Note: the PDK is modified. The flow below ran on ASAP7 with modified .lib files, in which the cells' delays, pin capacitances and power were randomly rescaled. The results are therefore not those of the original ASAP7. The other PDK files (.lef, .gds, wire RC) are unchanged.

File: src/rtl/nn_seq_pkg.sv
// Shared types and constants for the two-layer forward-pass sequencer.
package nn_seq_pkg;

    localparam int unsigned DATA_W          = 8;
    localparam int unsigned FRAC_BITS       = 4;
    localparam int unsigned TIMEOUT_DEFAULT = 256;

    typedef enum logic [2:0] {
        ST_IDLE,
        ST_CLR0,
        ST_RUN0,
        ST_CLR1,
        ST_RUN1,
        ST_DONE
    } state_t;

    // Bits needed to hold values 0..n, never less than one bit.
    function automatic int unsigned width_for(input int unsigned n);
        return (n < 1) ? 1 : $clog2(n + 1);
    endfunction

endpackage

File: src/rtl/nn_seq_port.sv
// Per-layer port: input-read mux with range check, bad-address detect and
// a saturating RUN-state watchdog.
module nn_seq_port #(
    parameter int unsigned WORD_W  = 8,
    parameter int unsigned N_WORDS = 2,
    parameter int unsigned ADDR_W  = 2,
    parameter int unsigned TIMEOUT = 256
) (
    input  logic                        clk,
    input  logic                        rst,
    input  logic [N_WORDS*WORD_W-1:0]   buf_data,
    input  logic                        trig,
    input  logic [ADDR_W-1:0]           addr,
    input  logic                        wd_clr,
    input  logic                        wd_run,
    output logic [WORD_W-1:0]           rd_data_c,
    output logic                        bad_addr_c,
    output logic                        timeout_c
);
    import nn_seq_pkg::*;

    localparam int unsigned CNT_W = width_for(TIMEOUT - 1);
    localparam logic [CNT_W-1:0] WD_LAST = CNT_W'(TIMEOUT - 1);

    logic [CNT_W-1:0] wd_cnt;

    // Read mux; addresses past the buffer return zero.
    always_comb begin
        rd_data_c = '0;
        for (int unsigned i = 0; i < N_WORDS; i++) begin
            if (addr == ADDR_W'(i)) begin
                rd_data_c = buf_data[i*WORD_W +: WORD_W];
            end
        end
    end

    // A strobe with an address outside the buffer is an error.
    always_comb begin
        bad_addr_c = trig && (32'(addr) >= N_WORDS);
        timeout_c  = wd_run && (wd_cnt == WD_LAST);
    end

    // Watchdog counts RUN cycles and holds at its last value.
    always_ff @(posedge clk) begin
        if (rst || wd_clr) begin
            wd_cnt <= '0;
        end else if (wd_run && (wd_cnt != WD_LAST)) begin
            wd_cnt <= wd_cnt + CNT_W'(1);
        end
    end

endmodule

File: src/rtl/nn_layer_sequencer.sv
// Runs one forward pass: latch input, run layer 0, run layer 1, return result.
module nn_layer_sequencer #(
    parameter int unsigned DATA_W  = nn_seq_pkg::DATA_W,
    parameter int unsigned N_IN    = 2,
    parameter int unsigned N_HID   = 2,
    parameter int unsigned N_OUT   = 1,
    parameter int unsigned TIMEOUT = nn_seq_pkg::TIMEOUT_DEFAULT,
    localparam int unsigned A0_W   = nn_seq_pkg::width_for(N_IN),
    localparam int unsigned A1_W   = nn_seq_pkg::width_for(N_HID)
) (
    input  logic                      clk,
    input  logic                      rst,
    input  logic                      start,
    input  logic [N_IN*DATA_W-1:0]    x_in,
    output logic                      busy,
    output logic                      done,
    output logic                      err,
    output logic [N_OUT*DATA_W-1:0]   y_out,
    output logic                      l0_rst,
    output logic                      l0_req,
    input  logic                      l0_trig,
    input  logic [A0_W-1:0]           l0_addr,
    output logic [DATA_W-1:0]         l0_data,
    input  logic                      l0_ack,
    input  logic [N_HID*DATA_W-1:0]   l0_a,
    output logic                      l1_rst,
    output logic                      l1_req,
    input  logic                      l1_trig,
    input  logic [A1_W-1:0]           l1_addr,
    output logic [DATA_W-1:0]         l1_data,
    input  logic                      l1_ack,
    input  logic [N_OUT*DATA_W-1:0]   l1_a
);
    import nn_seq_pkg::*;

    state_t                     state;
    logic [N_IN*DATA_W-1:0]     x_buf;
    logic [N_HID*DATA_W-1:0]    h_buf;
    logic                       bad0_c;
    logic                       bad1_c;
    logic                       to0_c;
    logic                       to1_c;

    // Layer resets follow the global reset and pulse in each layer's CLR cycle.
    assign l0_rst = rst | (state == ST_CLR0);
    assign l1_rst = rst | (state == ST_CLR1);

    nn_seq_port #(
        .WORD_W  (DATA_W),
        .N_WORDS (N_IN),
        .ADDR_W  (A0_W),
        .TIMEOUT (TIMEOUT)
    ) u_port0 (
        .clk        (clk),
        .rst        (rst),
        .buf_data   (x_buf),
        .trig       (l0_trig),
        .addr       (l0_addr),
        .wd_clr     (state == ST_CLR0),
        .wd_run     (state == ST_RUN0),
        .rd_data_c  (l0_data),
        .bad_addr_c (bad0_c),
        .timeout_c  (to0_c)
    );

    nn_seq_port #(
        .WORD_W  (DATA_W),
        .N_WORDS (N_HID),
        .ADDR_W  (A1_W),
        .TIMEOUT (TIMEOUT)
    ) u_port1 (
        .clk        (clk),
        .rst        (rst),
        .buf_data   (h_buf),
        .trig       (l1_trig),
        .addr       (l1_addr),
        .wd_clr     (state == ST_CLR1),
        .wd_run     (state == ST_RUN1),
        .rd_data_c  (l1_data),
        .bad_addr_c (bad1_c),
        .timeout_c  (to1_c)
    );

    // Pass sequencing FSM; ack takes priority over a same-edge timeout.
    always_ff @(posedge clk) begin
        if (rst) begin
            state  <= ST_IDLE;
            busy   <= 1'b0;
            done   <= 1'b0;
            err    <= 1'b0;
            l0_req <= 1'b0;
            l1_req <= 1'b0;
            y_out  <= '0;
            x_buf  <= '0;
            h_buf  <= '0;
        end else begin
            done <= 1'b0;
            if ((state != ST_IDLE) && (bad0_c || bad1_c)) begin
                err <= 1'b1;
            end
            unique case (state)
                ST_IDLE: begin
                    if (start) begin
                        x_buf <= x_in;
                        err   <= 1'b0;
                        busy  <= 1'b1;
                        state <= ST_CLR0;
                    end
                end
                ST_CLR0: begin
                    l0_req <= 1'b1;
                    state  <= ST_RUN0;
                end
                ST_RUN0: begin
                    if (l0_ack) begin
                        h_buf  <= l0_a;
                        l0_req <= 1'b0;
                        state  <= ST_CLR1;
                    end else if (to0_c) begin
                        err    <= 1'b1;
                        y_out  <= '0;
                        l0_req <= 1'b0;
                        done   <= 1'b1;
                        state  <= ST_DONE;
                    end
                end
                ST_CLR1: begin
                    l1_req <= 1'b1;
                    state  <= ST_RUN1;
                end
                ST_RUN1: begin
                    if (l1_ack) begin
                        y_out  <= l1_a;
                        l1_req <= 1'b0;
                        done   <= 1'b1;
                        state  <= ST_DONE;
                    end else if (to1_c) begin
                        err    <= 1'b1;
                        y_out  <= '0;
                        l1_req <= 1'b0;
                        done   <= 1'b1;
                        state  <= ST_DONE;
                    end
                end
                ST_DONE: begin
                    busy  <= 1'b0;
                    state <= ST_IDLE;
                end
                default: begin
                    busy   <= 1'b0;
                    l0_req <= 1'b0;
                    l1_req <= 1'b0;
                    state  <= ST_IDLE;
                end
            endcase
        end
    end

endmodule

File: config.mk
export PLATFORM = asap7
export DESIGN_NAME = nn_layer_sequencer
export DESIGN_NICKNAME = d
export VERILOG_FILES = /design/src/rtl/nn_seq_pkg.sv /design/src/rtl/nn_seq_port.sv /design/src/rtl/nn_layer_sequencer.sv
export SDC_FILE = /design/constraint.sdc
export NUM_CORES = 1
export LEC_CHECK = 0
export BUFFER_PORTS_ARGS = -buffer_cell BUFx2_ASAP7_75t_R
export CAP_MARGIN = 0
export CORE_UTILIZATION = 59
export CORNER = TC
export DETAILED_ROUTE_END_ITERATION = 8
export GPL_ROUTABILITY_DRIVEN = 0
export GPL_TIMING_DRIVEN = 0
export HOLD_SLACK_MARGIN = 5.0
export PLACE_DENSITY = 0.87
export RECOVER_POWER = 25
export REMOVE_ABC_BUFFERS = 1
export SKIP_LAST_GASP = 1
export SYNTH_ARGS = -nofsm -noshare
export SYNTH_HDL_FRONTEND = slang
export SYNTH_SLANG_ARGS = --single-unit
export TC_NLDM_LIB_FILES = /design/modified/asap7sc7p5t_AO_RVT_TT_nldm_211120.lib /design/modified/asap7sc7p5t_INVBUF_RVT_TT_nldm_220122.lib /design/modified/asap7sc7p5t_OA_RVT_TT_nldm_211120.lib /design/modified/asap7sc7p5t_SIMPLE_RVT_TT_nldm_211120.lib /design/modified/asap7sc7p5t_SEQ_RVT_TT_nldm_220123.lib
File: constraint.sdc
# times in ps, capacitances in fF
create_clock -name clk -period 790 [get_ports clk]
set_input_delay 118.5 -clock clk [delete_from_list [all_inputs] [get_ports clk]]
set_output_delay 118.5 -clock clk [all_outputs]
set_load 0.5 [all_outputs]
File: asap7_excerpts/config.mk
# From asap7/config.mk (excerpt)
# A value set with ?= is a default, which the design's own settings replace.
export DONT_USE_CELLS          = *x1p*_ASAP7* *xp*_ASAP7*
export DONT_USE_CELLS          += SDF* ICG*
export IO_PLACER_H             ?= M4
export IO_PLACER_V             ?= M5
export MIN_ROUTING_LAYER       ?= M2
export MIN_CLK_ROUTING_LAYER   ?= M4
export MAX_ROUTING_LAYER       ?= M7
File: asap7_excerpts/tech.lef
# From asap7/lef/asap7_tech_1x_201209.lef (excerpt)
LAYER M1
  TYPE ROUTING ;
  DIRECTION VERTICAL ;
  PITCH 0.036 ;
  WIDTH 0.018 ;
END M1
LAYER M2
  TYPE ROUTING ;
  DIRECTION HORIZONTAL ;
  WIDTH 0.018 ;
  PITCH 0.045 0.036 ;
END M2
LAYER M3
  TYPE ROUTING ;
  DIRECTION VERTICAL ;
  PITCH 0.036 ;
  WIDTH 0.018 ;
END M3
LAYER M4
  TYPE ROUTING ;
  DIRECTION HORIZONTAL ;
  PITCH 0.048 ;
  WIDTH 0.024 ;
END M4
LAYER M5
  TYPE ROUTING ;
  DIRECTION VERTICAL ;
  PITCH 0.048 ;
  WIDTH 0.024 ;
END M5
LAYER M6
  TYPE ROUTING ;
  DIRECTION HORIZONTAL ;
  PITCH 0.064 ;
  WIDTH 0.032 ;
END M6
LAYER M7
  TYPE ROUTING ;
  DIRECTION VERTICAL ;
  PITCH 0.064 ;
  WIDTH 0.032 ;
  TYPE ROUTING ;
  DIRECTION VERTICAL ;
END M7
# From asap7/lef/asap7sc7p5t_28_R_1x_220121a.lef (excerpt)
SITE asap7sc7p5t
  CLASS CORE ;
  SIZE 0.054 BY 0.270 ;
END asap7sc7p5t
File: asap7_excerpts/setRC.tcl
# From asap7/setRC.tcl (excerpt)
# kohm/um and fF/um, for estimates until the routed wires are extracted.
set_layer_rc -layer M2 -resistance 4.62311E-02 -capacitance 1.84542E-01
set_layer_rc -layer M3 -resistance 3.63251E-02 -capacitance 1.53955E-01
set_layer_rc -layer M4 -resistance 2.03083E-02 -capacitance 1.89434E-01
set_layer_rc -layer M5 -resistance 1.93005E-02 -capacitance 1.71593E-01
set_layer_rc -layer M6 -resistance 1.18619E-02 -capacitance 1.76146E-01
set_layer_rc -layer M7 -resistance 1.25311E-02 -capacitance 1.47030E-01
set_wire_rc -signal -resistance 3.23151E-02 -capacitance 1.73323E-01
set_wire_rc -clock -resistance 5.13971E-02 -capacitance 1.44549E-01
File: asap7_excerpts/modified/cells.lib
/* Modified .lib (not the original ASAP7 values) */
/* An excerpt, not the whole library; the values are the modified ones that the flow read. It holds,
   for a selection of cell families, the type with the most instances after synthesis of run 1. Some
   cells of the worst setup path after layout of run 1 are included. Some of that path's arcs have
   their delay table, with only the index points near the path's slews and loads. The other tables
   are samples, cut to their first index points. Units and nominal conditions, the same in each
   file, are given once. Other cells, attributes and tables are omitted. */
/* /design/modified/asap7sc7p5t_AO_RVT_TT_nldm_211120.lib (modified) */
library (asap7sc7p5t_AO_RVT_TT_nldm_211120) {
  delay_model : table_lookup;
  capacitive_load_unit (1,ff);
  leakage_power_unit : "1pW";
  time_unit : "1ps";
  voltage_unit : "1V";
  nom_voltage : 0.7;
  lu_table_template (delay_template_7x7_x1) {
    variable_1 : input_net_transition;
    variable_2 : total_output_net_capacitance;
  }
  cell (AO21x1_ASAP7_75t_R) {
    area : 0.08748;
    leakage_power () {
      value : 103.133;
    }
    pin (Y) {
      direction : output;
      function : "(A1 * A2) + (B)";
    }
    pin (A1) {
      direction : input;
      capacitance : 0.544905;
    }
    pin (A2) {
      direction : input;
      capacitance : 0.55862;
    }
    pin (B) {
      direction : input;
      capacitance : 0.559322;
    }
  }
  cell (AOI21x1_ASAP7_75t_R) {
    area : 0.11664;
    pin (Y) {
      direction : output;
      function : "(!A1 * !B) + (!A2 * !B)";
      timing () {
        related_pin : "A2";
        timing_sense : negative_unate;
        timing_type : combinational;
        cell_rise (delay_template_7x7_x1) {
          index_1 ("10, 20");
          index_2 ("2.88, 5.76");
          values ( \
            "23.1112, 35.971", \
            "26.2398, 39.0939" \
          );
        }
      }
    }
    pin (A1) {
      direction : input;
      capacitance : 1.09027;
    }
    pin (A2) {
      direction : input;
      capacitance : 0.944023;
    }
    pin (B) {
      direction : input;
      capacitance : 1.11168;
    }
  }
}
/* /design/modified/asap7sc7p5t_INVBUF_RVT_TT_nldm_220122.lib (modified) */
library (asap7sc7p5t_INVBUF_RVT_TT_nldm_211120) {
  lu_table_template (delay_template_7x7_x1) {
    variable_1 : input_net_transition;
    variable_2 : total_output_net_capacitance;
  }
  cell (BUFx2_ASAP7_75t_R) {
    area : 0.0729;
    leakage_power () {
      value : 91.4054;
    }
    pin (Y) {
      direction : output;
      function : "A";
      timing () {
        related_pin : "A";
        timing_sense : positive_unate;
        timing_type : combinational;
        cell_fall (delay_template_7x7_x1) {
          index_1 ("20, 40, 80");
          index_2 ("1.44, 2.88");
          values ( \
            "21.6892, 24.4054", \
            "27.5469, 30.4137", \
            "35.627, 38.7157" \
          );
        }
      }
    }
    pin (A) {
      direction : input;
      capacitance : 0.65182;
    }
  }
  cell (INVx1_ASAP7_75t_R) {
    area : 0.04374;
    leakage_power () {
      value : 60.879;
    }
    pin (Y) {
      direction : output;
      function : "!A";
      timing () {
        related_pin : "A";
        timing_sense : negative_unate;
        timing_type : combinational;
        cell_fall (delay_template_7x7_x1) {
          index_1 ("40, 80");
          index_2 ("1.44, 2.88, 5.76");
          values ( \
            "25.1299, 34.6623, 49.4191", \
            "33.4422, 46.8072, 66.4709" \
          );
        }
      }
    }
    pin (A) {
      direction : input;
      capacitance : 0.619928;
    }
  }
  cell (INVx2_ASAP7_75t_R) {
    area : 0.05832;
    pin (Y) {
      direction : output;
      function : "!A";
      timing () {
        related_pin : "A";
        timing_sense : negative_unate;
        timing_type : combinational;
        cell_fall (delay_template_7x7_x1) {
          index_1 ("40, 80");
          index_2 ("5.76, 11.52, 23.04");
          values ( \
            "34.1664, 49.016, 75.2833", \
            "46.0231, 65.9457, 95.7428" \
          );
        }
      }
    }
    pin (A) {
      direction : input;
      capacitance : 1.19281;
    }
  }
}
/* /design/modified/asap7sc7p5t_OA_RVT_TT_nldm_211120.lib (modified) */
library (asap7sc7p5t_OA_RVT_TT_nldm_211120) {
  lu_table_template (delay_template_7x7_x1) {
    variable_1 : input_net_transition;
    variable_2 : total_output_net_capacitance;
  }
  power_lut_template (power_template_7x7_x1) {
    variable_1 : input_transition_time;
    variable_2 : total_output_net_capacitance;
  }
  cell (OA211x2_ASAP7_75t_R) {
    area : 0.11664;
    leakage_power () {
      value : 99.821;
    }
    pin (Y) {
      direction : output;
      function : "(A1 * B * C) + (A2 * B * C)";
      timing () {
        related_pin : "A1";
        timing_sense : positive_unate;
        timing_type : combinational;
        cell_rise (delay_template_7x7_x1) {
          index_1 ("5, 10, 20");
          index_2 ("1.44, 2.88");
          values ( \
            "29.1751, 33.8182", \
            "30.7377, 35.3866", \
            "34.1702, 38.8023" \
          );
        }
      }
      internal_power () {
        related_pin : "C";
        when : "(!A1 * A2 * B)";
        rise_power (power_template_7x7_x1) {
          index_1 ("5, 10, 20");
          index_2 ("1.44, 2.88");
          values ( \
            "0.200696, 0.207288", \
            "0.198594, 0.205335", \
            "0.197097, 0.203321" \
          );
        }
      }
    }
    pin (A1) {
      direction : input;
      capacitance : 0.58571;
    }
    pin (A2) {
      direction : input;
      capacitance : 0.62029;
    }
    pin (B) {
      direction : input;
      capacitance : 0.472574;
    }
    pin (C) {
      direction : input;
      capacitance : 0.485345;
    }
  }
}
/* /design/modified/asap7sc7p5t_SIMPLE_RVT_TT_nldm_211120.lib (modified) */
library (asap7sc7p5t_SIMPLE_RVT_TT_nldm_211120) {
  lu_table_template (delay_template_7x7_x1) {
    variable_1 : input_net_transition;
    variable_2 : total_output_net_capacitance;
  }
  power_lut_template (power_template_7x7_x1) {
    variable_1 : input_transition_time;
    variable_2 : total_output_net_capacitance;
  }
  cell (AND2x2_ASAP7_75t_R) {
    area : 0.08748;
    pin (Y) {
      direction : output;
      function : "(A * B)";
      timing () {
        related_pin : "B";
        timing_sense : positive_unate;
        timing_type : combinational;
        cell_fall (delay_template_7x7_x1) {
          index_1 ("40, 80");
          index_2 ("1.44, 2.88, 5.76");
          values ( \
            "33.6075, 37.0941, 42.8637", \
            "43.5254, 47.2398, 53.3425" \
          );
        }
      }
    }
    pin (A) {
      direction : input;
      capacitance : 0.44466;
    }
    pin (B) {
      direction : input;
      capacitance : 0.484216;
    }
  }
  cell (AND3x1_ASAP7_75t_R) {
    area : 0.08748;
    leakage_power () {
      value : 136.026;
    }
    pin (Y) {
      direction : output;
      function : "(A * B * C)";
    }
    pin (A) {
      direction : input;
      capacitance : 0.542575;
    }
    pin (B) {
      direction : input;
      capacitance : 0.508774;
    }
    pin (C) {
      direction : input;
      capacitance : 0.508107;
    }
  }
  cell (NAND2x1_ASAP7_75t_R) {
    area : 0.08748;
    leakage_power () {
      value : 64.7772;
    }
    pin (Y) {
      direction : output;
      function : "(!A) + (!B)";
      timing () {
        related_pin : "A";
        timing_sense : negative_unate;
        timing_type : combinational;
        cell_rise (delay_template_7x7_x1) {
          index_1 ("5, 10");
          index_2 ("0.72, 1.44");
          values ( \
            "8.92431, 11.4735", \
            "10.3995, 13.0324" \
          );
        }
      }
      internal_power () {
        related_pin : "B";
        rise_power (power_template_7x7_x1) {
          index_1 ("5, 10, 20");
          index_2 ("0.72, 1.44, 2.88");
          values ( \
            "0.20359, 0.211688, 0.218248", \
            "0.19558, 0.201926, 0.209265", \
            "0.187657, 0.192485, 0.199798" \
          );
        }
      }
    }
    pin (A) {
      direction : input;
      capacitance : 1.15851;
    }
    pin (B) {
      direction : input;
      capacitance : 1.15869;
    }
  }
  cell (NOR2x1_ASAP7_75t_R) {
    area : 0.08748;
    leakage_power () {
      value : 52.5202;
    }
    pin (Y) {
      direction : output;
      function : "(!A * !B)";
      timing () {
        related_pin : "A";
        timing_sense : negative_unate;
        timing_type : combinational;
        cell_rise (delay_template_7x7_x1) {
          index_1 ("5, 10");
          index_2 ("0.72, 1.44, 2.88");
          values ( \
            "13.3894, 17.437, 25.4109", \
            "15.5586, 19.6382, 27.6535" \
          );
        }
      }
    }
    pin (A) {
      direction : input;
      capacitance : 1.34182;
    }
    pin (B) {
      direction : input;
      capacitance : 1.36302;
    }
  }
  cell (OR4x1_ASAP7_75t_R) {
    area : 0.10206;
    leakage_power () {
      value : 67.5084;
    }
    pin (Y) {
      direction : output;
      function : "(A) + (B) + (C) + (D)";
      timing () {
        related_pin : "A";
        timing_sense : positive_unate;
        timing_type : combinational;
        cell_rise (delay_template_7x7_x1) {
          index_1 ("5, 10");
          index_2 ("0.72, 1.44");
          values ( \
            "16.7357, 20.5371", \
            "18.8373, 22.6208" \
          );
        }
      }
    }
    pin (A) {
      direction : input;
      capacitance : 0.739257;
    }
    pin (B) {
      direction : input;
      capacitance : 0.6843;
    }
    pin (C) {
      direction : input;
      capacitance : 0.679243;
    }
    pin (D) {
      direction : input;
      capacitance : 0.703368;
    }
  }
  cell (XNOR2x2_ASAP7_75t_R) {
    area : 0.16038;
    leakage_power () {
      value : 198.691;
    }
    pin (Y) {
      direction : output;
      function : "(A * B) + (!A * !B)";
      timing () {
        related_pin : "A";
        timing_sense : positive_unate;
        timing_type : combinational;
        when : "B";
        cell_rise (delay_template_7x7_x1) {
          index_1 ("5, 10, 20");
          index_2 ("1.44, 2.88");
          values ( \
            "27.2598, 31.8603", \
            "28.6971, 33.297", \
            "31.4956, 36.0803" \
          );
        }
      }
    }
    pin (A) {
      direction : input;
      capacitance : 0.992108;
    }
    pin (B) {
      direction : input;
      capacitance : 0.959155;
    }
  }
}
/* /design/modified/asap7sc7p5t_SEQ_RVT_TT_nldm_220123.lib (modified) */
library (asap7sc7p5t_SEQ_RVT_TT_nldm_220123) {
  lu_table_template (delay_template_7x7) {
    variable_1 : input_net_transition;
    variable_2 : total_output_net_capacitance;
  }
  power_lut_template (passive_power_template_7x1) {
    variable_1 : input_transition_time;
  }
  cell (DFFHQNx1_ASAP7_75t_R) {
    area : 0.2916;
    leakage_power () {
      value : 167.708;
    }
    pin (QN) {
      direction : output;
      function : "IQN";
      timing () {
        related_pin : "CLK";
        timing_sense : non_unate;
        timing_type : rising_edge;
        cell_rise (delay_template_7x7) {
          index_1 ("20, 40");
          index_2 ("5.76, 11.52");
          values ( \
            "60.8349, 79.2698", \
            "65.0504, 83.4959" \
          );
        }
      }
    }
    pin (CLK) {
      direction : input;
      capacitance : 0.59342;
      internal_power () {
        when : "(!D * !QN)";
        fall_power (passive_power_template_7x1) {
          index_1 ("5, 10");
          values ( \
            "0.614006, 0.610333" \
          );
        }
      }
    }
    pin (D) {
      direction : input;
      capacitance : 0.698528;
    }
    ff (IQN,IQNN) {
      clocked_on : "CLK";
      next_state : "!D";
    }
  }
}
The following results are with the modified .lib, not the original.
Word level (Yosys, flattened, before mapping)
Index checks and enable logic that the tools add are counted.
{"block": "classes", "addsub": 2, "order_cmp": 2, "n_eq_ne": 16, "n_mux": 35, "n_bitwise": 5, "reduce_logical": 25}
{"cell": "$mux 8", "n": 8}
{"cell": "$add 8x1->8 const B", "n": 2}
{"cell": "$eq 8x8->1 const B", "n": 2}
{"cell": "$ne 8x8->1 const B", "n": 2}
{"cell": "$pmux 8 s2", "n": 1}
{"cell": "$mux 1", "n": 15}
{"cell": "$mux 3", "n": 5}
{"cell": "$pmux 3 s5", "n": 1}
{"cell": "$reduce_or 4->1", "n": 3}
{"cell": "$reduce_and 2->1", "n": 5}
{"cell": "$pmux 1 s3", "n": 3}
{"cell": "$logic_and 1x1->1", "n": 7}
{"cell": "$eq 3x2->1 const B", "n": 2}
{"cell": "$eq 3x3->1 const B", "n": 2}
{"cell": "$ne 2x2->1 const B", "n": 3}
{"cell": "$ne 3x3->1 const B", "n": 2}
{"cell": "$eq 2x1->1 const B", "n": 2}
{"cell": "$ge 2x2->1 const B", "n": 2}
{"cell": "$logic_not 2->1", "n": 2}
{"cell": "$pmux 1 s2", "n": 2}
{"cell": "$reduce_and 4->1", "n": 1}
{"cell": "$eq 3x1->1 const B", "n": 1}
{"cell": "$logic_not 3->1", "n": 1}
{"cell": "$logic_or 1x1->1", "n": 3}
{"cell": "5 further kinds", "n": 8}
{"block": "totals", "ff_bits": 64, "input_bits": 51, "elab_cells": 96}

Logic depth before layout (Yosys ltp)
Gate-level depths: netlist of run 1.
{"block": "logic_depth", "ltp_word": 8, "ltp_mapped": 7, "mapped_depth_nobuf": 5}

Hierarchy
Synthesis of run 1 repeated with hierarchy kept, for this count alone.
{"block": "hier_totals", "cells_unflattened": 390, "area_unflattened_um2": 46.598}
{"module": "nn_layer_sequencer", "instances": 1, "cells_each": 232, "area_each_um2": 29.422, "seq_area_each_um2": 13.997}
{"module": "nn_seq_port", "instances": 2, "cells_each": 79, "area_each_um2": 8.588, "seq_area_each_um2": 2.333}

Worst setup path before layout of run 1
No wires, ideal clock.
{"block": "synth_timing", "path_type": "input -> output", "start": "in l0_addr[0]", "end": "out l0_data[6]", "arrival_ps": 228.9, "required_time_ps": 671.5, "setup_slack_ps": 442.6, "cell_stages": 4, "n_path_buf": 2, "path_cell_list": "BUFx2 -> BUFx2 -> NAND2x1 -> OA211x2"}
{"block": "synth_via", "elab_chain_len": 3, "elab_cells_between_ends": 4, "classes_between": "eq/ne (1); mux (2); reduce/logical (1)"}
{"item": "from (decl)", "line": "nn_layer_sequencer.sv:22", "text": "input logic [A0_W-1:0] l0_addr,"}
{"item": "$logic_not 2->1", "line": "nn_seq_port.sv:31", "text": "if (addr == ADDR_W'(i)) begin"}
{"item": "$mux 8", "line": "nn_seq_port.sv:31"}
{"item": "$mux 8 (*)", "line": "nn_seq_port.sv:31"}
{"item": "to (decl)", "line": "nn_layer_sequencer.sv:23", "text": "output logic [DATA_W-1:0] l0_data,"}
Every way passes the cells marked *; elsewhere a longest branch is shown, timed or not.

Final worst setup path of run 1
{"block": "layout_timing", "start": "reg state[0]", "end": "out l0_rst"}
{"block": "layout_via", "elab_chain_len": 2}
{"item": "from (decl)", "line": "nn_layer_sequencer.sv:36", "text": "state_t state;"}
{"item": "from (signal assigned)", "line": "nn_layer_sequencer.sv:87", "text": "state <= ST_IDLE;"}
{"item": "from (signal assigned)", "line": "nn_layer_sequencer.sv:107", "text": "state <= ST_CLR0;"}
{"item": "from (signal assigned)", "line": "nn_layer_sequencer.sv:112", "text": "state <= ST_RUN0;"}
{"item": "$eq 3x1->1", "line": "nn_layer_sequencer.sv:45", "text": "assign l0_rst = rst | (state == ST_CLR0);"}
{"item": "$or 1x1->1", "line": "nn_layer_sequencer.sv:45"}
{"item": "to (decl)", "line": "nn_layer_sequencer.sv:19", "text": "output logic l0_rst,"}
No other way between the ends.

The excerpt's cells in the synthesized netlist of run 1
{"cell": "DFFHQNx1", "n": 64, "total_area_um2": 18.662}
{"cell": "OA211x2", "n": 63, "total_area_um2": 7.348}
{"cell": "NAND2x1", "n": 48, "total_area_um2": 4.199}
{"cell": "INVx1", "n": 48, "total_area_um2": 2.100}
{"cell": "BUFx2", "n": 20, "total_area_um2": 1.458}
{"cell": "AO21x1", "n": 17, "total_area_um2": 1.487}
{"cell": "NOR2x1", "n": 11, "total_area_um2": 0.962}
{"cell": "AND3x1", "n": 10, "total_area_um2": 0.875}
{"cell": "AOI21x1", "n": 8, "total_area_um2": 0.933}
{"cell": "OR4x1", "n": 7, "total_area_um2": 0.714}
{"cell": "AND2x2", "n": 7, "total_area_um2": 0.612}
{"cell": "INVx2", "n": 2, "total_area_um2": 0.117}
{"cell": "XNOR2x2", "n": 1, "total_area_um2": 0.160}
{"cell": "other types (18)", "n": 49, "total_area_um2": 5.599}
{"cell": "total", "n": 355, "total_area_um2": 45.227}

Cell delays on the worst setup path of the routed design of run 1
With extracted wires. A load is pins plus wire; the timer also models wire resistance, so a delay can differ from the table's value at that load.
{"block": "layout_path_start", "path_type": "register -> output", "launch_clock_arrival_ps": 61.5}
{"cell": "DFFHQNx1", "pins": "CLK -> QN", "edges": "rise -> rise", "wire_delay_in_ps": 0.0, "input_slew_ps": 34.5, "fanout": 11, "load_cap_fF": 9.05, "cell_delay_ps": 73.9}
{"cell": "INVx1", "pins": "A -> Y", "edges": "rise -> fall", "wire_delay_in_ps": 0.7, "input_slew_ps": 72.1, "fanout": 4, "load_cap_fF": 2.25, "cell_delay_ps": 38.8}
{"cell": "AND2x2", "pins": "B -> Y", "edges": "fall -> fall", "wire_delay_in_ps": 0.2, "input_slew_ps": 45.3, "fanout": 2, "load_cap_fF": 1.59, "cell_delay_ps": 35.2}
{"cell": "AOI21x1", "pins": "A2 -> Y", "edges": "fall -> rise", "wire_delay_in_ps": 0.1, "input_slew_ps": 13.7, "fanout": 6, "load_cap_fF": 5.40, "cell_delay_ps": 34.9}
{"cell": "INVx2", "pins": "A -> Y", "edges": "rise -> fall", "wire_delay_in_ps": 1.2, "input_slew_ps": 74.1, "fanout": 4, "load_cap_fF": 5.80, "cell_delay_ps": 44.2}
{"cell": "BUFx2", "pins": "A -> Y", "edges": "fall -> fall", "wire_delay_in_ps": 0.4, "input_slew_ps": 51.4, "fanout": 1, "load_cap_fF": 0.70, "cell_delay_ps": 28.3}
{"block": "layout_capture", "arrival_ps": 319.5, "required_time_ps": 671.5, "setup_slack_ps": 352.0}

The following results are with the modified .lib, not the original.
==> out/results.txt, run 1 <==
Hold/Removal Path Class -> reg2reg
Final period util -> 0.554
Die X-Extent -> 10.8 microns
CP delay by family, top -> buffers and inverters
Remaining DRCs -> 0
worst-case reg-to-reg path depth -> 3
slowest stage delay, CP -> 74 ps
first-pass GRT wire length -> 1420 microns
Clock Latency Late Sink -> 62 ps
CTS Hold Bufs -> 0
share of cells above drive strength 1 -> 0.442
iteration-0 DRC count of the detailed router -> 132
average size of a mapped cell -> 0.127 sq um
clock skew -> 5.86 ps
most frequent cell after synthesis -> DFFHQNx1
Worst path slowest cell -> DFFHQNx1
Placed Area -> 51.9 sq um
largest net degree at the start of global routing -> 29
Vias/cell -> 7.06
reg-to-reg setup timing slack -> 469 ps
number of global-route vias before repair -> 3357
ys flop type -> DFFHQNx1
CTS tree -> done
Setup Fix Bufs, Post-CTS -> 0
Worst Tran Pin Value -> 186 ps
reg-to-reg critical path startpoint -> state[1]
final instance area -> 52.9 sq um
R2R Path End -> x_buf[12]
DIE HEIGHT -> 10.8 microns
synthesis warning total -> 1
Worst Slack Setup Final -> 352 ps
pwr/cell area -> 4080 nW/um^2
WL final -> 880 microns
clock sinks -> 64
core area -> 75.1 sq um
asr flop ratio synth -> 0
DRT Pass-1 Iters -> 4
Final min period -> 438 ps
Antenna Cells -> 0
Clock Pin Slew Worst Setup and Hold Paths -> 35 ps
area grow syn2layout -> 17.0%
MaxCap Viol Count -> 0
hold path cells -> 1
Hold Violations, Final -> 0
maximum fanout along the worst path -> 11
IO Pins -> 82
crit path launch type -> flop
Remaining Overflow, GRT -> 0
# rows -> 32
post-route ant nets -> 0
TritonCTS Buffers -> 9
status -> finished clean
Slew Limit Fails -> 0
unrepaired setup endpoints after global routing -> no
endpoints failing setup -> 0
Worst setup EP type -> output port
critical path class -> reg2out
CP Buf/Inv Count -> 3
Relative slew margins -> 0.420
wire per inst -> 1.77 microns
NumNets Final -> 479
Hold EP -> u_port1.wd_cnt[6]
Worst Hold Slack -> 57.7 ps
dominant cell type by area after synthesis -> DFFHQNx1
leakage -> 35.4 nW
die area -> 116 sq um
I/O Buffers -> 81
mapped cell area -> 45.2 sq um
Synth top area share -> 0.413
clk buf depth -> 2
Hold Startpoint -> u_port1.wd_cnt[7]
required time of the worst setup path -> 672 ps
CTS Root Cell -> BUFx2
HPWL Detailed -> 642 microns
Power Total -> 0.000216 W
Initial Utilization -> 0.602
Max Clk Rate -> 2280 MHz
Post-Syn Instances -> 355
Synth cell types -> 31
WP data arrival -> 320 ps
H-tree levels -> 3
Synth Register Bits -> 64
gr usage total -> 0.0949
critical path cell sequence -> INVx1 > AND2x2 > AOI21x1 > INVx2 > BUFx2
Post-synth top cells -> 64 x DFFHQNx1, 63 x OA211x2, 48 x INVx1, 48 x NAND2x1, 20 x BUFx2
setup_tns -> 0 ps
dpl ws -> 414 ps
post_cts resized -> 0
top cells by area, synth -> DFFHQNx1 41%, OA211x2 16%, NAND2x1 9.3%
peak supply drop -> 0.933 mV
register area share after synthesis -> 0.413
Via Count -> 3502
-- cell usage in the layout (no fill, tap or decap), types with 2 or more instances in the layout --
cell type	n
AND2x2	7
AND3x1	10
AO21x1	17
AO32x1	11
AOI21x1	8
AOI221x1	2
BUFx2	90
BUFx6f	3
DFFHQNx1	64
INVx1	48
INVx2	4
INVx3	3
NAND2x1	48
NOR2x1	11
OA211x2	63
OA21x2	11
OAI21x1	2
OR2x2	2
OR3x1	7
OR4x1	8
OR5x1	2
-- logic make-up (layout without fill, tap and decap cells) --
| kind of cell | count (synthesis) | in the layout | synth area share |
|---|---|---|---|
| flip-flops | 64 | 64 | 0.413 |
| buffers and inverters | 73 | 150 | 0.0883 |
| AND/OR/NAND/NOR | 99 | 99 | 0.199 |
| AO/OA/AOI/OAI | 118 | 118 | 0.297 |
| XOR/XNOR | 1 | 1 | 0.00355 |
-- per-stage QoR --
stage,cells,utilization
after floorplan,332,-
final,496,0.705
after CTS,496,0.705
after global routing,496,0.705
after global placement,477,0.682
after detailed placement,481,0.691
-- final cells by class --
class,count,area [sq um]
multi-input combinational,218,22.6
tap,64,1.87
fill,428,22.2
inverter,50,2.23
clock inverter,6,0.408
clock buffer,9,0.656
sequential,64,18.7
timing repair buffer,85,6.55
-- worst max path at each step --
stage / start / endpoint / slack, ps / cells past startpoint
after floorplan: rst / state[1] / 397 / 3
after detailed placement: rst / l0_rst / 414 / 4
final: state[0] / l0_rst / 352 / 5
after global routing: state[0] / l0_rst / 334 / 5
after global placement: rst / state[1] / 299 / 4
after CTS: state[0] / l0_rst / 350 / 5
-- per-layer routing --
metal / track usage / up-vias / wire [microns]
M1: - / 1397 / -
M2: 0.210 / 1855 / 313
M3: 0.183 / 196 / 424
M4: 0.0294 / 54 / 97
M5: 0.0436 / 0 / 44
M6: 0 / 0 / 0
M7: 0 / - / 0
-- worst reg2reg max path, stage delays in order, from the launching register on --
cell and delay [ps]:
DFFHQNx1 84, AND3x1 62, NAND2x1 96, OA211x2 67
-- state kept, by name, indices dropped and copies added (netlist names) --
signal / flops
busy: 1
done: 1
err: 1
h_buf: 16
l0_req: 1
l1_req: 1
state: 3
u_port0.wd_cnt: 8
u_port1.wd_cnt: 8
x_buf: 16
y_out: 8
-- power by group --
| group | switching, W | internal, W | total (W) |
|---|---|---|---|
| registers | 0.00000482 | 0.000110 | 0.000115 |
| logic | 0.0000195 | 0.0000231 | 0.0000426 |
| clock network | 0.0000402 | 0.0000179 | 0.0000582 |
Power figures use the tool's default switching activity.
==> run 2: changes to the inputs <==
--- a/config.mk
+++ b/config.mk
@@ -7,13 +7,13 @@
 export LEC_CHECK = 0
 export BUFFER_PORTS_ARGS = -buffer_cell BUFx2_ASAP7_75t_R
 export CAP_MARGIN = 0
-export CORE_UTILIZATION = 59
+export CORE_UTILIZATION = 49
 export CORNER = TC
 export DETAILED_ROUTE_END_ITERATION = 8
 export GPL_ROUTABILITY_DRIVEN = 0
 export GPL_TIMING_DRIVEN = 0
 export HOLD_SLACK_MARGIN = 5.0
-export PLACE_DENSITY = 0.87
+export PLACE_DENSITY = 0.77
 export RECOVER_POWER = 25
 export REMOVE_ABC_BUFFERS = 1
 export SKIP_LAST_GASP = 1
==> constraint.sdc (replaced) <==
# times in ps, capacitances in fF
create_clock -name clk -period 380 [get_ports clk]
set_input_delay 57 -clock clk [delete_from_list [all_inputs] [get_ports clk]]
set_output_delay 57 -clock clk [all_outputs]
set_load 0.5 [all_outputs]
The following results are with the modified .lib, not the original.
==> out/results.txt, run 2 (synthesized netlist as in run 1, its figures left out) <==
status -> finished clean
area grow syn2layout -> 17.3%
H-tree levels -> 3 (unchanged)
Remaining DRCs -> 0 (unchanged)
Initial Utilization -> 0.501 (-0.101)
M3 GRT Util -> 0.160 (-0.0237)
Via Count -> 3504 (+0.057%)
WP data arrival -> 310 ps (-10 ps)
Hold/Removal Path Class -> in2reg
required time of the worst setup path -> 323 ps (-348 ps)
Remaining Overflow, GRT -> 0 (unchanged)
Clock Pin Slew Worst Setup and Hold Paths -> 37 ps (+2 ps)
peak supply drop -> 2.30 mV (+150%)
M4 GRT Util -> 0.0266 (-0.00281)
leakage -> 35.4 nW (about the same)
clock skew -> 5.74 ps (-0.118 ps)
Flop pwr share -> 0.524 (-0.010)
maximum fanout along the worst path -> 18 (+7)
die area -> 135 sq um (+16%)
CTS tree -> done
utilization after layout -> 0.588 (-0.117)
Antenna Cells -> 0 (unchanged)
IO Pins -> 82 (unchanged)
Vias/cell -> 6.98 (-1.1%)
Slew Limit Fails -> 0 (unchanged)
Setup Fix Bufs, Post-CTS -> 0 (unchanged)
DRT Pass-1 Iters -> 4 (unchanged)
critical path class -> reg2out
# rows -> 35 (+9.4%)
endpoints failing setup -> 0 (unchanged)
gr usage total -> 0.0808 (-0.0141)
HPWL Detailed -> 647 microns (+0.81%)
Relative slew margins -> 0.409 (-0.0101)
slowest stage delay, CP -> 90 ps (+16 ps)
core area -> 90.3 sq um (+20%)
wire per inst -> 1.76 microns (-0.97%)
Sw Share -> 0.306 (+0.00726)
I/O Buffers -> 81 (unchanged)
design internal power -> 0.000318 W (+110%)
clock power share -> 0.285 (+0.016)
Largest regs -> h_buf x16, x_buf x16
Max Clk Rate -> 2730 MHz
first-pass GRT wire length -> 1450 microns (+1.9%)
Comb pwr share -> 0.191 (-0.006)
critical path cell sequence -> NOR2x1 > AOI21x1 > INVx2 > BUFx2
TritonCTS Buffers -> 9 (unchanged)
CTS Root Cell -> BUFx2
Worst path slowest cell -> DFFHQNx1
Clock Latency Late Sink -> 62 ps (about the same)
share of cells above drive strength 1 -> 0.447 (+0.00463)
WL final -> 882 microns (+0.23%)
most frequent cells in the layout -> 90 x BUFx2, 63 x OA211x2, 63 x DFFHQNx1
DIE HEIGHT -> 11.6 microns (+7.9%)
Worst Slack Setup Final -> 13.4 ps (-339 ps)
unrepaired setup endpoints after global routing -> no
number of global-route vias before repair -> 3344 (-0.39%)
iteration-0 DRC count of the detailed router -> 88 (-33%)
Worst setup EP type -> output port
Final period util -> 0.965
switching power -> 0.000140 W (+120%)
GRT busiest layer -> M2
dpl ws -> 66.5 ps (-348 ps)
Die X-Extent -> 11.6 microns (+7.9%)
MaxCap Viol Count -> 0 (unchanged)
clk buf depth -> 2 (unchanged)
pwr/cell area -> 8630 nW/um^2 (+110%)
crit path launch type -> flop
post-route ant nets -> 0 (unchanged)
largest net degree at the start of global routing -> 29 (unchanged)
post_cts resized -> 1 (+1)
CP Buf/Inv Count -> 2 (-1)
setup_tns -> 0 ps (unchanged)
CTS Hold Bufs -> 0 (unchanged)
CP delay by family, top -> flip-flops
Final min period -> 367 ps
GR Layer Usage M2 -> 0.178 (-0.0316)
Worst Tran Pin Value -> 189 ps (+3.25 ps)
Hold Violations, Final -> 0 (unchanged)
commonest non-fill, non-tap cell in the layout -> BUFx2
NumNets Final -> 478 (-0.21%)
clock sinks -> 64 (unchanged)
Power Total -> 0.000458 W (+110%)
[run 2: cell count changes in the layout (fill, tap and decap cells not counted)]
cell      previous run  this run
INVx5                0         1
DFFHQNx1            64        63
INVx3                3         2
OR4x1                8         7
INVx6                0         1
DFFHQNx2             0         1
OR4x2                0         1
BUFx10               1         0
[run 2: final timing paths]
| check | start | cells after the start | slack [ps] | to |
|---|---|---|---|---|
| setup reg to reg | state[1] | 3 | 57 | x_buf[10] |
| hold reg to reg | u_port1.wd_cnt[7] | 1 | 58 | u_port1.wd_cnt[6] |
| hold / removal | rst | 2 | 15 | done |
| setup / recovery | state[1] | 4 | 13 | l1_rst |
[run 2: per-stage QoR]
stage	std cells	instance area (sq um)	hold slack [ps]
after global routing	502	53.1	11.7
after global placement	483	51.4	57.0
after CTS	502	53.1	13.7
after floorplan	332	43.4	54.6
after detailed placement	486	51.8	58.7
final	502	53.1	15.1
[run 2: area by class of cell]
cell class | instances | area (sq um)
Tap cell | 70 | 2.04
Fill cell | 497 | 37.3
Inverter | 50 | 2.23
Multi-Input combinational cell | 218 | 22.6
Clock buffer | 9 | 0.656
Clock inverter | 7 | 0.554
Timing Repair Buffer | 84 | 6.34
Sequential cell | 64 | 18.7
[run 2: power groups by stage]
stage	combinational, W	sequential [W]	clock [W]
2_1_floorplan	0.0000601	0.000248	0
3_3_place_gp	0.0000863	0.000249	0
3_5_place_dp	0.0000875	0.000249	0
4_1_cts	0.0000879	0.000240	0.000131
5_1_grt	0.0000921	0.000241	0.000138
6_report	0.0000877	0.000240	0.000130
[run 2: metal layers]
metal / wire length [microns] / vias up
M3: 410 / 215
M4: 86 / 48
M6: 0 / 0
M7: 0 / -
M1: - / 1396
M2: 343 / 1845
M5: 41 / 0
==> run 3: changes to the inputs <==
--- a/config.mk
+++ b/config.mk
@@ -7,15 +7,17 @@
 export LEC_CHECK = 0
 export BUFFER_PORTS_ARGS = -buffer_cell BUFx2_ASAP7_75t_R
 export CAP_MARGIN = 0
-export CORE_UTILIZATION = 49
+export CORE_UTILIZATION = 55
 export CORNER = TC
+export CTS_BUF_LIST = BUFx16f_ASAP7_75t_R
 export DETAILED_ROUTE_END_ITERATION = 8
 export GPL_ROUTABILITY_DRIVEN = 0
 export GPL_TIMING_DRIVEN = 0
 export HOLD_SLACK_MARGIN = 5.0
-export PLACE_DENSITY = 0.77
+export PLACE_DENSITY = 0.82
 export RECOVER_POWER = 25
 export REMOVE_ABC_BUFFERS = 1
+export SETUP_SLACK_MARGIN = 40.0
 export SKIP_LAST_GASP = 1
 export SYNTH_ARGS = -nofsm -noshare
 export SYNTH_HDL_FRONTEND = slang
==> constraint.sdc (replaced) <==
# times in ps, capacitances in fF
create_clock -name clk -period 370 [get_ports clk]
set_input_delay 55.5 -clock clk [delete_from_list [all_inputs] [get_ports clk]]
set_output_delay 55.5 -clock clk [all_outputs]
set_load 0.5 [all_outputs]
The following results are with the modified .lib, not the original.
==> out/results.txt, run 3 (synthesized netlist as in run 1, its figures left out) <==
status -> finished clean
iteration-0 DRC count of the detailed router -> 189 (+110%)
peak supply drop -> 5.58 mV (+140%)
post-route ant nets -> 0 (unchanged)
Final period util -> 0.865
DIE HEIGHT -> 11.1 microns (-4.6%)
Vias/cell -> 6.94 (-0.60%)
required time of the worst setup path -> 315 ps (-9 ps)
commonest non-fill, non-tap cell in the layout -> BUFx2
die area -> 123 sq um (-9.1%)
leakage -> 38.6 nW (+9.0%)
number of stages on the worst setup path -> 4 (unchanged)
Sw Share -> 0.247 (-0.0594)
CTS Root Cell -> BUFx16f
Flop pwr share -> 0.371 (-0.153)
Cell Count, Final, Fillers Out -> 500 (-0.40%)
number of global-route vias before repair -> 3342 (-0.060%)
maximum fanout along the worst path -> 18 (unchanged)
area of the multi-input gates -> 22.6 sq um (unchanged)
# rows -> 33 (-5.7%)
dpl ws -> 58.6 ps (-7.96 ps)
Worst path slowest cell -> DFFHQNx2
Worst Slack Setup Final -> 50.1 ps (+36.6 ps)
MaxCap Viol Count -> 0 (unchanged)
critical path cell sequence -> NOR2x1 > AOI21x1 > INVx2 > BUFx2
Clock Pin Slew Worst Setup and Hold Paths -> 10 ps (-26 ps)
most frequent cells in the layout -> 81 x BUFx2, 63 x OA211x2, 62 x DFFHQNx1
TritonCTS Buffers -> 9 (unchanged)
Hold Startpoint -> rst
DRT Pass-1 Iters -> 4 (unchanged)
Max Clk Rate -> 3130 MHz
utilization after layout -> 0.691 (+0.104)
unrepaired setup endpoints after global routing -> no
Via Count -> 3469 (-1.0%)
Hold EP -> done
CP Buf/Inv Count -> 2 (unchanged)
CP startpoint -> state[1]
core area -> 80.4 sq um (-11%)
Worst Hold Slack -> 34.2 ps (+19.1 ps)
# placed instances -> 483 (-0.62%)
CTS tree -> done
switching power -> 0.000167 W (+19%)
WL final -> 885 microns (+0.34%)
Final min period -> 320 ps
Hold Violations, Final -> 0 (unchanged)
Remaining DRCs -> 0 (unchanged)
pwr/cell area -> 12200 nW/um^2 (+41%)
Worst setup EP type -> output port
Antenna Cells -> 0 (unchanged)
CP delay by family, top -> flip-flops
wire per inst -> 1.77 microns (+0.74%)
clk buf depth -> 2 (unchanged)
largest net degree at the start of global routing -> 31 (+6.9%)
design internal power -> 0.000510 W (+61%)
share of cells above drive strength 1 -> 0.454 (+0.00716)
slowest stage delay, CP -> 70 ps (-20 ps)
H-tree levels -> 3 (unchanged)
R2R Path End -> h_buf[7]
reg-to-reg setup timing slack -> 60 ps (+3 ps)
NumNets Final -> 480 (+0.42%)
clock power share -> 0.494 (+0.209)
Remaining Overflow, GRT -> 0 (unchanged)
Comb pwr share -> 0.135 (-0.056)
I/O Buffers -> 81 (unchanged)
gr usage total -> 0.0896 (+0.00883)
crit path launch type -> flop
Die X-Extent -> 11.1 microns (-4.6%)
Filler Cell Count -> 432 (-13%)
clock sinks -> 64 (unchanged)
Sequential Area -> 18.7 sq um (about the same)
area grow syn2layout -> 22.8%
clock skew -> 6.13 ps (+0.385 ps)
Hold/Removal Path Class -> in2reg
Clock Latency Late Sink -> 47 ps (-15 ps)
endpoints failing setup -> 0 (unchanged)
IO Pins -> 82 (unchanged)
hold path cells -> 2 (unchanged)
Slew Limit Fails -> 0 (unchanged)
first-pass GRT wire length -> 1440 microns (about the same)
HPWL Detailed -> 629 microns (-2.8%)
CTS Hold Bufs -> 0 (unchanged)
worst-case reg-to-reg path depth -> 6 (+3)
Largest regs -> h_buf x16, x_buf x16
Worst Tran Pin Value -> 182 ps (-7.01 ps)
WP data arrival -> 264 ps (-45 ps)
Relative slew margins -> 0.431 (+0.0219)
Initial Utilization -> 0.563 (+0.0621)
critical path class -> reg2out
reg-to-reg critical path startpoint -> state[2]
[run 3: cell count changes in the layout (fill, tap and decap cells not counted), sizes merged]
cell	delta
BUF	+2
[run 3: worst max path at each step]
stage / to
floorplan: h_buf[0]
CTS: l0_rst
global route: l1_rst
finish: l1_rst
detailed placement: x_buf[6]
global placement: state[1]
[run 3: layer usage]
layer / wire (microns) / global-route usage
M3: 424 / 0.176
M6: 0 / 0
M4: 76 / 0.0246
M5: 47 / 0.0382
M7: 0 / 0
M2: 337 / 0.200
[run 3: what timing repair did]
| action | 4_1_cts | 5_1_grt |
|---|---|---|
| endpoints found under the setup margin | 2 | 2 |
| pin swaps | 0 | 0 |
| gates resized for setup | 1 | 2 |
| setup buffers | 1 | 0 |
[run 3: power by group through the flow]
| stage | Combinational (W) | Clock, W | Sequential, W |
|---|---|---|---|
| 6_report | 0.0000914 | 0.000334 | 0.000252 |
| 5_1_grt | 0.0000957 | 0.000344 | 0.000252 |
| 4_1_cts | 0.0000916 | 0.000336 | 0.000251 |
| 3_5_place_dp | 0.0000903 | 0 | 0.000256 |
| 3_3_place_gp | 0.0000883 | 0 | 0.000256 |
| 2_1_floorplan | 0.0000618 | 0 | 0.000255 |
[run 3: final cells by class]
type,count,share of cell area
Clock buffer,9,0.0520
Multi-Input combinational cell,218,0.406
Timing Repair Buffer,86,0.120
Tap cell,66,0.0347
Inverter,50,0.0404
Clock inverter,7,0.00998
Sequential cell,64,0.337
[run 3: through the flow]
| stage | area (sq um) | power [W] | setup TNS (ps) |
|---|---|---|---|
| floorplan | 43.4 | 0.000317 | 0 |
| global route | 55.5 | 0.000692 | 0 |
| CTS | 55.5 | 0.000679 | 0 |
| finish | 55.5 | 0.000677 | 0 |
| detailed placement | 52.0 | 0.000346 | 0 |
| global placement | 51.3 | 0.000344 | -1065 |
